[src/rtl/booth_multiplier_controller.sv]
// Sequential radix-2 Booth signed multiplier. One shared adder/subtracter is used
// for every add/subtract step; each step takes one OP cycle and one SHIFT cycle.
module binary_adder_subtracter_module #(
  parameter int width = 4
) (
  input  logic [width-1:0] a,
  input  logic [width-1:0] b,
  input  logic             s,
  output logic [width-1:0] sum,
  output logic             v
);
  logic [width-1:0] b_eff;
  logic [width-1:0] cin;

  assign b_eff = b ^ {width{s}};
  assign cin   = {{(width-1){1'b0}}, s};
  assign sum   = a + b_eff + cin;
  // Signed overflow: operands agree in sign but the result does not.
  assign v     = (a[width-1] == b_eff[width-1]) && (sum[width-1] != a[width-1]);
endmodule

module booth_multiplier_controller #(
  parameter int width = 4
) (
  input  logic                 clk,
  input  logic                 rst,
  input  logic                 start,
  input  logic [width-1:0]     multiplicand,
  input  logic [width-1:0]     multiplier,
  output logic                 busy,
  output logic                 done,
  output logic [2*width-1:0]   product
);
  localparam int CW = $clog2(width) + 1;

  typedef enum logic [1:0] {IDLE, OP, SHIFT, DONE} state_t;

  state_t           state_q;
  logic [width-1:0] a_q;
  logic [width-1:0] q_q;
  logic [width-1:0] m_q;
  logic             q1_q;
  logic             sgn_q;
  logic [CW-1:0]    count_q;

  logic             sub;
  logic [width-1:0] sum;
  logic             v;

  assign sub = q_q[0] & ~q1_q;

  binary_adder_subtracter_module #(.width(width)) u_addsub (
    .a   (a_q),
    .b   (m_q),
    .s   (sub),
    .sum (sum),
    .v   (v)
  );

  always_ff @(posedge clk or posedge rst) begin
    if (rst) begin
      state_q <= IDLE;
      a_q     <= '0;
      q_q     <= '0;
      m_q     <= '0;
      q1_q    <= 1'b0;
      sgn_q   <= 1'b0;
      count_q <= '0;
      product <= '0;
      busy    <= 1'b0;
      done    <= 1'b0;
    end else begin
      case (state_q)
        IDLE: begin
          busy <= 1'b0;
          done <= 1'b0;
          if (start) begin
            m_q     <= multiplicand;
            q_q     <= multiplier;
            a_q     <= '0;
            q1_q    <= 1'b0;
            count_q <= CW'(width);
            busy    <= 1'b1;
            state_q <= OP;
          end
        end
        OP: begin
          if (q_q[0] ^ q1_q) begin
            a_q   <= sum;
            sgn_q <= sum[width-1] ^ v;
          end else begin
            sgn_q <= a_q[width-1];
          end
          state_q <= SHIFT;
        end
        SHIFT: begin
          a_q     <= {sgn_q, a_q[width-1:1]};
          q_q     <= {a_q[0], q_q[width-1:1]};
          q1_q    <= q_q[0];
          count_q <= count_q - CW'(1);
          // Product is captured from the shifted value so it is valid alongside done.
          if (count_q == CW'(1)) begin
            product <= {sgn_q, a_q, q_q[width-1:1]};
            done    <= 1'b1;
            state_q <= DONE;
          end else begin
            state_q <= OP;
          end
        end
        DONE: begin
          done    <= 1'b0;
          busy    <= 1'b0;
          state_q <= IDLE;
        end
        default: state_q <= IDLE;
      endcase
    end
  end
endmodule

[config.mk]
export PLATFORM = ihp-sg13g2
export DESIGN_NAME = booth_multiplier_controller
export DESIGN_NICKNAME = d
export VERILOG_FILES = /design/src/rtl/booth_multiplier_controller.sv
export SDC_FILE = /design/constraint.sdc
export NUM_CORES = 1
export LEC_CHECK = 0
export BUFFER_PORTS_ARGS = -buffer_cell sg13g2_buf_4
export CAP_MARGIN = 10
export CORE_ASPECT_RATIO = 1.1
export CORE_MARGIN = 30
export CORE_UTILIZATION = 62
export CTS_CLUSTER_DIAMETER = 150
export DETAILED_ROUTE_END_ITERATION = 6
export PLACE_DENSITY_LB_ADDON = 0.05
export SLEW_MARGIN = 10
export SYNTH_ARGS = -nofsm -noshare
export SYNTH_HDL_FRONTEND = slang
export SYNTH_SLANG_ARGS = --single-unit
export TNS_END_PERCENT = 30
[constraint.sdc]
create_clock -name clk -period 1.7 [get_ports clk]
set_clock_uncertainty 0.15 [all_clocks]
set_input_delay 0.085 -clock clk [delete_from_list [all_inputs] [get_ports clk]]
set_output_delay 0.085 -clock clk [all_outputs]
set_load 0.05 [all_outputs]
==> reports/qor.txt, run 1 <==
Taps Inserted = 0
Initial core utilization = 0.653
Hold/Removal Path Class = in2reg
Commonest cells after routing, fill and taps aside = 29 x dfrbpq_1, 20 x buf_4, 17 x o21ai_1, 15 x nand2_1
Max-fanout violation count = 0
Metal3 Track Usage GR = 0.0687
Metal4 Use GR = 0
N_diodes = 0
CP Data Arrival Time = 1.36 ns
Die W = 125 µm
Critical path's largest stage delay = 0.25 ns
Die height = 131 µm
Vias in the first global route = 1324
Clock latency on the worst-skew pair = 0.23 ns
Sink Count = 29
Filler instances = 175
Post-CTS Setup Bufs = 0
Iter 0 DRT Violations = 105
Synthesized flop and latch total = 29
Final hold vios = 0
First-pass iteration count of the detailed router = 4
Critical Path, Cell by Cell = nand2b_2, buf_1, o21ai_1, nand2b_1, a21oi_1, o21ai_1, nand4_1
Root Driver = buf_2
WP data required = 1.66 ns
Synth Warn # = 1
Avg WL per Cell = 22.8 µm
Seq/Total Area, Yosys = 0.501
Antenna-violating nets left = 0
Placed insts = 190
Commonest non-fill, non-tap cell in the layout = dfrbpq_1
CTS buffer count = 9
Outcome = complete, no violations
GRT overflow = 0
NumNets Final = 222
Synthesized cell area = 2840 µm²
Setup TNS = 0 ns
Clock Path Buffers = 2
WL final = 4.84 mm
Standard-cell row count = 18
Peak VDD IR = 6980 µV
WL Metal3 = 2.19 mm
Overall die area = 16300 µm²
Syn Area/Cell = 17.1 µm²
Worst slew pin tran = 0.427 ns
P_leak = 85.9 nW
Slowest CP cell = dfrbpq_1
Period utilization = 0.823
First-pass GRT wire length = 8.02 mm
Metal2 Use GR = 0.110
Crit Path Max Fanout = 8
Crit path time final = 1.40 ns
CTS clk-pin slew, worst paths = 0.05 ns
Cells after synthesis = 166
Max_slew headroom = 0.830
Number of I/O pins = 21
Hpwl dp = 3.71 mm
Share of post-route cells with drive strength above 1 = 0.156
Gpl congestion = 0.491
Multi-input gate area = 1260 µm²
CTS tree = built
WL Metal2 = 2.42 mm
FMAX = 0.715 GHz
PortBufs = 20
Worst hold path depth = 4
Worst path most repeated cell = o21ai_1
Max_cap viols = 0
Mapped Nets = 177
Gr busiest metal = Metal2
Worst Setup Start Kind = flip-flop
Core Area = 4340 µm²
Pwr dens = 914 nW/µm²
R2R cell count = 7
Layout area overhead = 19.2%
Setup violators final = 0
Drt via density = 6.19
# DRC = 0
Setup Crit Path Kind = reg2reg
Leading register cell type out of synthesis = dfrbpq_1
Final non-filler cell total = 212
RSZ-0062 raised after global routing = false
FF/Latch Area = 1420 µm²
Global Route Usage Sum = 0.0435
Max Transition Viols Final = 0
H-tree depth = 3
Via Count = 1313
Design Power = 3.09 mW
Pin count of the biggest net entering global routing = 9
Initial antenna violation count = 0
Detailed-routed wire length on Metal4 = 231 µm
Distinct cells, synth = 27
Crit end category = flip-flop
[worst paths after layout]
path | start | endpoint | slack (ns)
hold / removal | start | q_q[1] | 0.02
min in group asynchronous | rst | busy | 0.37
setup / recovery | q_q[0] | a_q[3] | 0.30
setup reg to reg | q_q[0] | a_q[3] | 0.30
hold reg to reg | product[3] | product[3] | 0.14
max in group asynchronous | rst | m_q[3] | 0.61
[Yosys cell counts, drive strengths merged, types with 2 or more instances]
cell type	count	area (µm²)
dfrbpq	29	1420
o21ai	17	154
nand2	15	109
mux2	14	254
a22oi	13	141
inv	12	67.1
nor2	11	79.8
a21oi	10	90.7
buf	8	92.5
xnor2	7	102
nand2b	6	65.3
nor2b	4	36.3
nor3	4	36.3
a21o	3	38.1
a221oi	3	43.5
nand3	2	18.1
nand4	2	21.8
or2	2	18.1
[critical path, delay by kind of cell (launching register included)]
family	cells	cell delay [ns]
AND/OR/NAND/NOR	3	0.33
flip-flops	1	0.25
AO/OA/AOI/OAI	3	0.37
buffers and inverters	1	0.16
[power breakdown]
group | total, mW | internal [mW] | switching (mW)
registers | 1.54 | 1.35 | 0.191
clock network | 0.258 | 0.108 | 0.149
logic | 1.30 | 0.589 | 0.706
total | 3.09 | 2.05 | 1.05
[state kept, by name (all words and copies together), names as in the netlist]
name,count
busy,1
a_q,4
product,8
sgn_q,1
done,1
count_q,3
state_q,2
m_q,4
q_q,4
q1_q,1
[stage by stage]
stage                     hold WS (ns)   util  setup slack (ns)  instance area (µm²)
after detailed placement         0.109  0.719             0.330                 3120
after global routing            0.0205  0.779             0.187                 3380
after global placement          0.0979  0.719             0.398                 3120
final                           0.0193  0.779             0.301                 3380
after CTS                      0.00709  0.779             0.318                 3380
after floorplan                 0.0306      -             0.546                 2840
[kinds of logic after synthesis]
group                     after synthesis  synth area share
and+or+nand+nor                        49             0.148
AOI/OAI and AO/OA                      46             0.165
DFF                                    29             0.501
buffers and inverters                  20            0.0563
muxes                                  14            0.0895
xor gates and xnor gates                8            0.0409
[layer usage]
layer | vias up | part of all wire
Metal5 | - | 0
Metal2 | 582 | 0.50
Metal1 | 688 | -
Metal4 | 0 | 0.048
Metal3 | 43 | 0.45
[area by class of cell]
cell class | count | share of cell area
sequential | 29 | 0.420
multi-input combinational | 117 | 0.372
timing repair buffer | 42 | 0.160
clock buffer | 9 | 0.0241
inverter | 12 | 0.0198
clock inverter | 3 | 0.00483
[repair_timing]
| action | in CTS | in global routing |
|---|---|---|
| resized for setup | 0 | 0 |
| endpoints found under the hold margin | 11 | 0 |
| hold buffers | 10 | 0 |
Note: power is estimated with default switching activity, not from simulation.
==> run 2, diff against run 1 <==
--- a/config.mk
+++ b/config.mk
@@ -9,7 +9,7 @@
 export CAP_MARGIN = 10
 export CORE_ASPECT_RATIO = 1.1
 export CORE_MARGIN = 30
-export CORE_UTILIZATION = 62
+export CORE_UTILIZATION = 52
 export CTS_CLUSTER_DIAMETER = 150
 export DETAILED_ROUTE_END_ITERATION = 6
 export PLACE_DENSITY_LB_ADDON = 0.05
==> constraint.sdc (replaced) <==
create_clock -name clk -period 1.24 [get_ports clk]
set_clock_uncertainty 0.15 [all_clocks]
set_input_delay 0.062 -clock clk [delete_from_list [all_inputs] [get_ports clk]]
set_output_delay 0.062 -clock clk [all_outputs]
set_load 0.05 [all_outputs]
==> run 2 against run 1 <==
Net effect:
- highest routed layer unchanged
- combinational power is 47% higher
- maximum frequency is 16% higher
- die area is 10% higher
==> reports/qor.txt, run 2 (synthesized netlist as in run 1, its figures left out) <==
Outcome = complete, no violations
Switching Share = 0.335
Sequential share of power = 0.470
Slowest CP cell = dfrbpq_2
Max_slew headroom = 0.913
RSZ-0062 raised after global routing = true
Setup Crit Path Kind = reg2reg
Vias in the first global route = 1417
Overall die area = 17900 µm²
N_diodes = 0
WP data required = 1.19 ns
Commonest non-fill, non-tap cell in the layout = buf_4
GRT overflow = 0
Setup violators final = 0
Final hold vios = 0
Taps Inserted = 0
Max Transition Viols Final = 0
CTS tree = built
# DRC = 0
Layout area overhead = 25.0%
Max reg flops = 8
Share of post-route cells with drive strength above 1 = 0.191
Top reg by flops = product
Max_cap viols = 0
Placed cell areas = 3200 µm²
Pin count of the biggest net entering global routing = 9
First-pass GRT wire length = 8.69 mm
Gpl congestion = 0.492
NumNets Final = 235
Worst slew pin tran = 0.219 ns
Internal power = 3.02 mW
Hpwl dp = 4.07 mm
Standard-cell row count = 20
First-pass iteration count of the detailed router = 4
NetSw = 1.52 mW
Filler instances = 253
Critical Path, Cell by Cell = nand2b_2, o21ai_1, buf_1, nand2b_1, a21oi_2, o21ai_1, nand4_1
Iter 0 DRT Violations = 83
PortBufs = 20
Worst path most repeated cell = o21ai_1
Initial core utilization = 0.536
Clock Path Buffers = 2
Sink Count = 29
Commonest cells after routing, fill and taps aside = 30 x buf_4, 24 x dfrbpq_1, 23 x buf_1, 17 x o21ai_1, 15 x nand2_1
CP Data Arrival Time = 1.15 ns
Avg WL per Cell = 23.4 µm
Initial antenna violation count = 0
Multi-input gate area = 1270 µm²
Crit path time final = 1.21 ns
Setup TNS = 0 ns
Core Area = 5300 µm²
Crit Path Max Fanout = 7
FMAX = 0.829 GHz
Period utilization = 0.972
P_leak = 135 nW
Number of I/O pins = 21
CTS buffer count = 9
FF/Latch Area = 1430 µm²
WL final = 5.26 mm
Crit end category = flip-flop
Critical path's largest stage delay = 0.19 ns
Hold/Removal Path Class = in2async
Die height = 137 µm
Post-route cell area = 3550 µm²
Die W = 130 µm
CTS clk-pin slew, worst paths = 0.04 ns
Root Driver = buf_4
H-tree depth = 3
Clock power share = 0.110
Peak VDD IR = 9620 µV
Via Count = 1358
Design Power = 4.54 mW
Max-fanout violation count = 0
Pwr dens = 1280 nW/µm²
Combinational share of power = 0.420
Worst hold slack = 0.0472 ns
Clock latency on the worst-skew pair = 0.22 ns
Antenna-violating nets left = 0
Worst Setup Start Kind = flip-flop
Drt via density = 6.04
Global Route Usage Sum = 0.0428
[run 2: cell types whose count changed in the layout (fill, tap and decap cells not counted), moves of 5 or more]
| cell | delta |
|---|---|
| dfrbpq_2 | +5 |
| dfrbpq_1 | -5 |
| buf_2 | -7 |
| buf_1 | +11 |
| buf_4 | +10 |
[run 2: per-layer routing]
metal   vias up  global-route usage  wire length, µm
Metal1      723                   -                -
Metal3       35              0.0723             2420
Metal5        -                   0                0
Metal2      600               0.102             2700
Metal4        0                   0              142
[run 2: cell type report]
class,count,share of cell area
clock buffer,9,0.0368
clock inverter,3,0.00460
inverter,12,0.0189
multi-input combinational,117,0.357
sequential,29,0.403
timing repair buffer,55,0.180
[run 2: worst max-delay path: cells and delay by family, from the launching register on]
kind,cells,cell delay [ns]
flip-flops,1,0.19
AND/OR/NAND/NOR,3,0.28
AO/OA/AOI/OAI,3,0.34
buffers and inverters,1,0.12
[run 2: power groups by stage]
| stage | logic [mW] | clock network [mW] | registers [mW] |
|---|---|---|---|
| floorplan | 1.18 | 0 | 2.27 |
| finish | 1.91 | 0.498 | 2.13 |
| detailed placement | 1.83 | 0 | 2.13 |
| global placement | 1.76 | 0 | 2.12 |
| CTS | 1.86 | 0.515 | 2.12 |
| global route | 2.08 | 0.553 | 2.18 |
[run 2: path summary, 6_finish.rpt]
kind | start | endpoint | slack [ns] | cells past startpoint
setup / recovery | q1_q | a_q[3] | 0.03 | 7
hold / removal | rst | product[2] | 0.05 | 2
setup reg to reg | q1_q | a_q[3] | 0.03 | 7
hold reg to reg | product[3] | product[3] | 0.13 | 2
max in group asynchronous | rst | product[3] | 0.60 | 3
min in group clk | product[3] | product[3] | 0.13 | 2
[run 2: per-stage QoR]
stage / utilization / cells / worst slack [ns]
floorplan: - / 166 / 0.0859
global placement: 0.605 / 200 / 0.0559
detailed placement: 0.605 / 200 / -0.0462
CTS: 0.663 / 223 / 0.00259
global route: 0.670 / 225 / -0.0296
finish: 0.670 / 225 / 0.0342
[run 2: timing repair]
action                                  CTS  global route
hold buffers                              9             0
endpoints found under the setup margin    1             5
setup buffers                             2             2
hold endpoints to repair                  8             0
resized for setup                         0             8
pin swaps                                 1             5
==> run 3, diff against run 2 <==
--- a/config.mk
+++ b/config.mk
@@ -12,7 +12,9 @@
 export CORE_UTILIZATION = 52
 export CTS_CLUSTER_DIAMETER = 150
 export DETAILED_ROUTE_END_ITERATION = 6
-export PLACE_DENSITY_LB_ADDON = 0.05
+export MAX_ROUTING_LAYER = Metal4
+export PLACE_DENSITY = 0.77
+export SETUP_SLACK_MARGIN = 0.4
 export SLEW_MARGIN = 10
 export SYNTH_ARGS = -nofsm -noshare
 export SYNTH_HDL_FRONTEND = slang
==> run 3 against run 2 <==
Net effect:
- the flow now finishes with violations (setup timing)
- combinational power rose by 19%
- global-route usage rose by 1.8 points
- maximum frequency is 5.2% lower
- via count rose by 13%
- sequential cell count stayed put
- non-clock buffer count increased by 13
- die area is the same
- worst hold slack worse by 0.020 ns
- clock-buffer cell count rose by 4
- core utilization is 7.2 points higher
- critical path depth did not move
- largest power group is now combinational logic
==> reports/qor.txt, run 3 (synthesized netlist as in run 1, its figures left out) <==
Outcome = finished with violations
Failing checks = setup timing
Antenna-violating nets left = 0
Multi-input gate area = 1320 µm²
PortBufs = 20
Commonest non-fill, non-tap cell in the layout = buf_4
Crit path time final = 1.27 ns
Share of post-route cells with drive strength above 1 = 0.289
Gpl congestion = 0.607
Design Power = 5.00 mW
Core Area = 5300 µm²
Overall die area = 17900 µm²
WL final = 6.10 mm
R2R cell count = 7
Pwr dens = 1270 nW/µm²
Max-fanout violation count = 0
Die W = 130 µm
CTS buffer count = 9
End point of the critical path = a_q[0]
First-pass GRT wire length = 9.01 mm
Post-route cell area = 3930 µm²
Setup ws final = -0.0319 ns
RSZ-0062 raised after global routing = true
N_diodes = 0
Filler instances = 206
Crit end category = flip-flop
Commonest cells after routing, fill and taps aside = 30 x buf_4, 27 x buf_1, 22 x dfrbpq_1, 17 x o21ai_1, 14 x mux2_1
NumNets Final = 248
Layout area overhead = 38.5%
Switching Share = 0.339
Avg WL per Cell = 25.2 µm
Worst r2r src = q1_q
Detailed-routed wire length on Metal4 = 527 µm
# DRC = 0
Via Count = 1539
CTS clk-pin slew, worst paths = 0.05 ns
Clock Path Buffers = 2
Pin count of the biggest net entering global routing = 9
First-pass iteration count of the detailed router = 4
WL Metal2 = 3.16 mm
Crit Path Max Fanout = 7
FF/Latch Area = 1430 µm²
Sink Count = 29
Iter 0 DRT Violations = 135
Vias in the first global route = 1406
Reg-to-Reg End = a_q[0]
Max_cap viols = 0
Period utilization = 1.03
Drt via density = 6.36
Max reg flops = 8
WL Metal3 = 2.41 mm
Die height = 137 µm
Max Transition Viols Final = 0
Peak VDD IR = 13900 µV
Final hold vios = 0
WP data required = 1.19 ns
Taps Inserted = 0
P_leak = 125 nW
Top reg by flops = product
Internal power = 3.30 mW
Setup violators final = 3
Combinational share of power = 0.453
Initial core utilization = 0.536
Setup Crit Path Kind = reg2reg
Clock latency on the worst-skew pair = 0.23 ns
Number of I/O pins = 21
Worst slew pin tran = 0.215 ns
R2R setup slack = -0.03 ns
NetSw = 1.70 mW
CP Data Arrival Time = 1.22 ns
Sequential share of power = 0.436
Max_slew headroom = 0.914
GRT overflow = 0
Clock power share = 0.111
Start point of the critical path = q1_q
Initial antenna violation count = 0
Hpwl dp = 4.05 mm
CTS tree = built
H-tree depth = 3
FMAX = 0.786 GHz
Hold/Removal Path Class = in2async
Global Route Usage Sum = 0.0608
Root Driver = buf_4
Worst Setup Start Kind = flip-flop
Standard-cell row count = 20
Placed cell areas = 3220 µm²
-- run 3: routing by layer --
metal | GRT usage | up-vias | share of wire
Metal1 | - | 748 | -
Metal2 | 0.119 | 688 | 0.52
Metal3 | 0.0626 | 103 | 0.40
Metal4 | 0 | 0 | 0.086
Metal5 | - | - | 0
-- run 3: repair_timing --
item / in CTS / in global routing
setup endpoints to repair: 28 / 28
pin swaps: 6 / 22
setup buffers: 14 / 5
endpoints found under the hold margin: 8 / 0
resized for setup: 13 / 29
hold buffers: 9 / 0
cloned: 0 / 0
-- run 3: critical path, cell delays in order, from the launching register on --
cell      delay (ns)
dfrbpq_2        0.19
nand2b_2        0.15
buf_2           0.13
a21oi_1         0.14
or2_1           0.13
o21ai_1         0.05
a221oi_1        0.14
inv_1           0.06
-- run 3: worst min path at each step --
| stage | endpoint | cells past startpoint |
|---|---|---|
| detailed placement | m_q[2] | 3 |
| floorplan | m_q[2] | 2 |
| global placement | m_q[2] | 3 |
| CTS | q_q[3] | 5 |
| finish | q_q[0] | 2 |
| global route | q_q[0] | 4 |
-- run 3: layout make-up --
| type | count | area share |
|---|---|---|
| Clock buffer | 13 | 0.0406 |
| Clock inverter | 3 | 0.00416 |
| Inverter | 12 | 0.0175 |
| Multi-Input combinational cell | 117 | 0.335 |
| Sequential cell | 29 | 0.365 |
| Timing Repair Buffer | 68 | 0.238 |
-- run 3: stage by stage --
stage	utilization	TNS, ns	setup WS [ns]	hold slack [ns]	instances
6_report	0.742	-0.0457	-0.0319	0.0272	242
2_1_floorplan	-	0	0.0860	0.00757	166
3_5_place_dp	0.608	0	0.0114	0.0796	198
3_3_place_gp	0.608	0	0.0650	0.0723	198
4_1_cts	0.697	0	0.0267	0.00526	237
5_1_grt	0.742	-0.307	-0.106	0.0226	242
-- run 3: power groups by stage --
stage	Combinational, mW	Sequential (mW)	Clock (mW)
2_1_floorplan	1.22	2.28	0
3_3_place_gp	1.72	2.14	0
3_5_place_dp	1.81	2.16	0
4_1_cts	1.93	2.15	0.559
5_1_grt	2.43	2.21	0.604
6_report	2.27	2.18	0.555
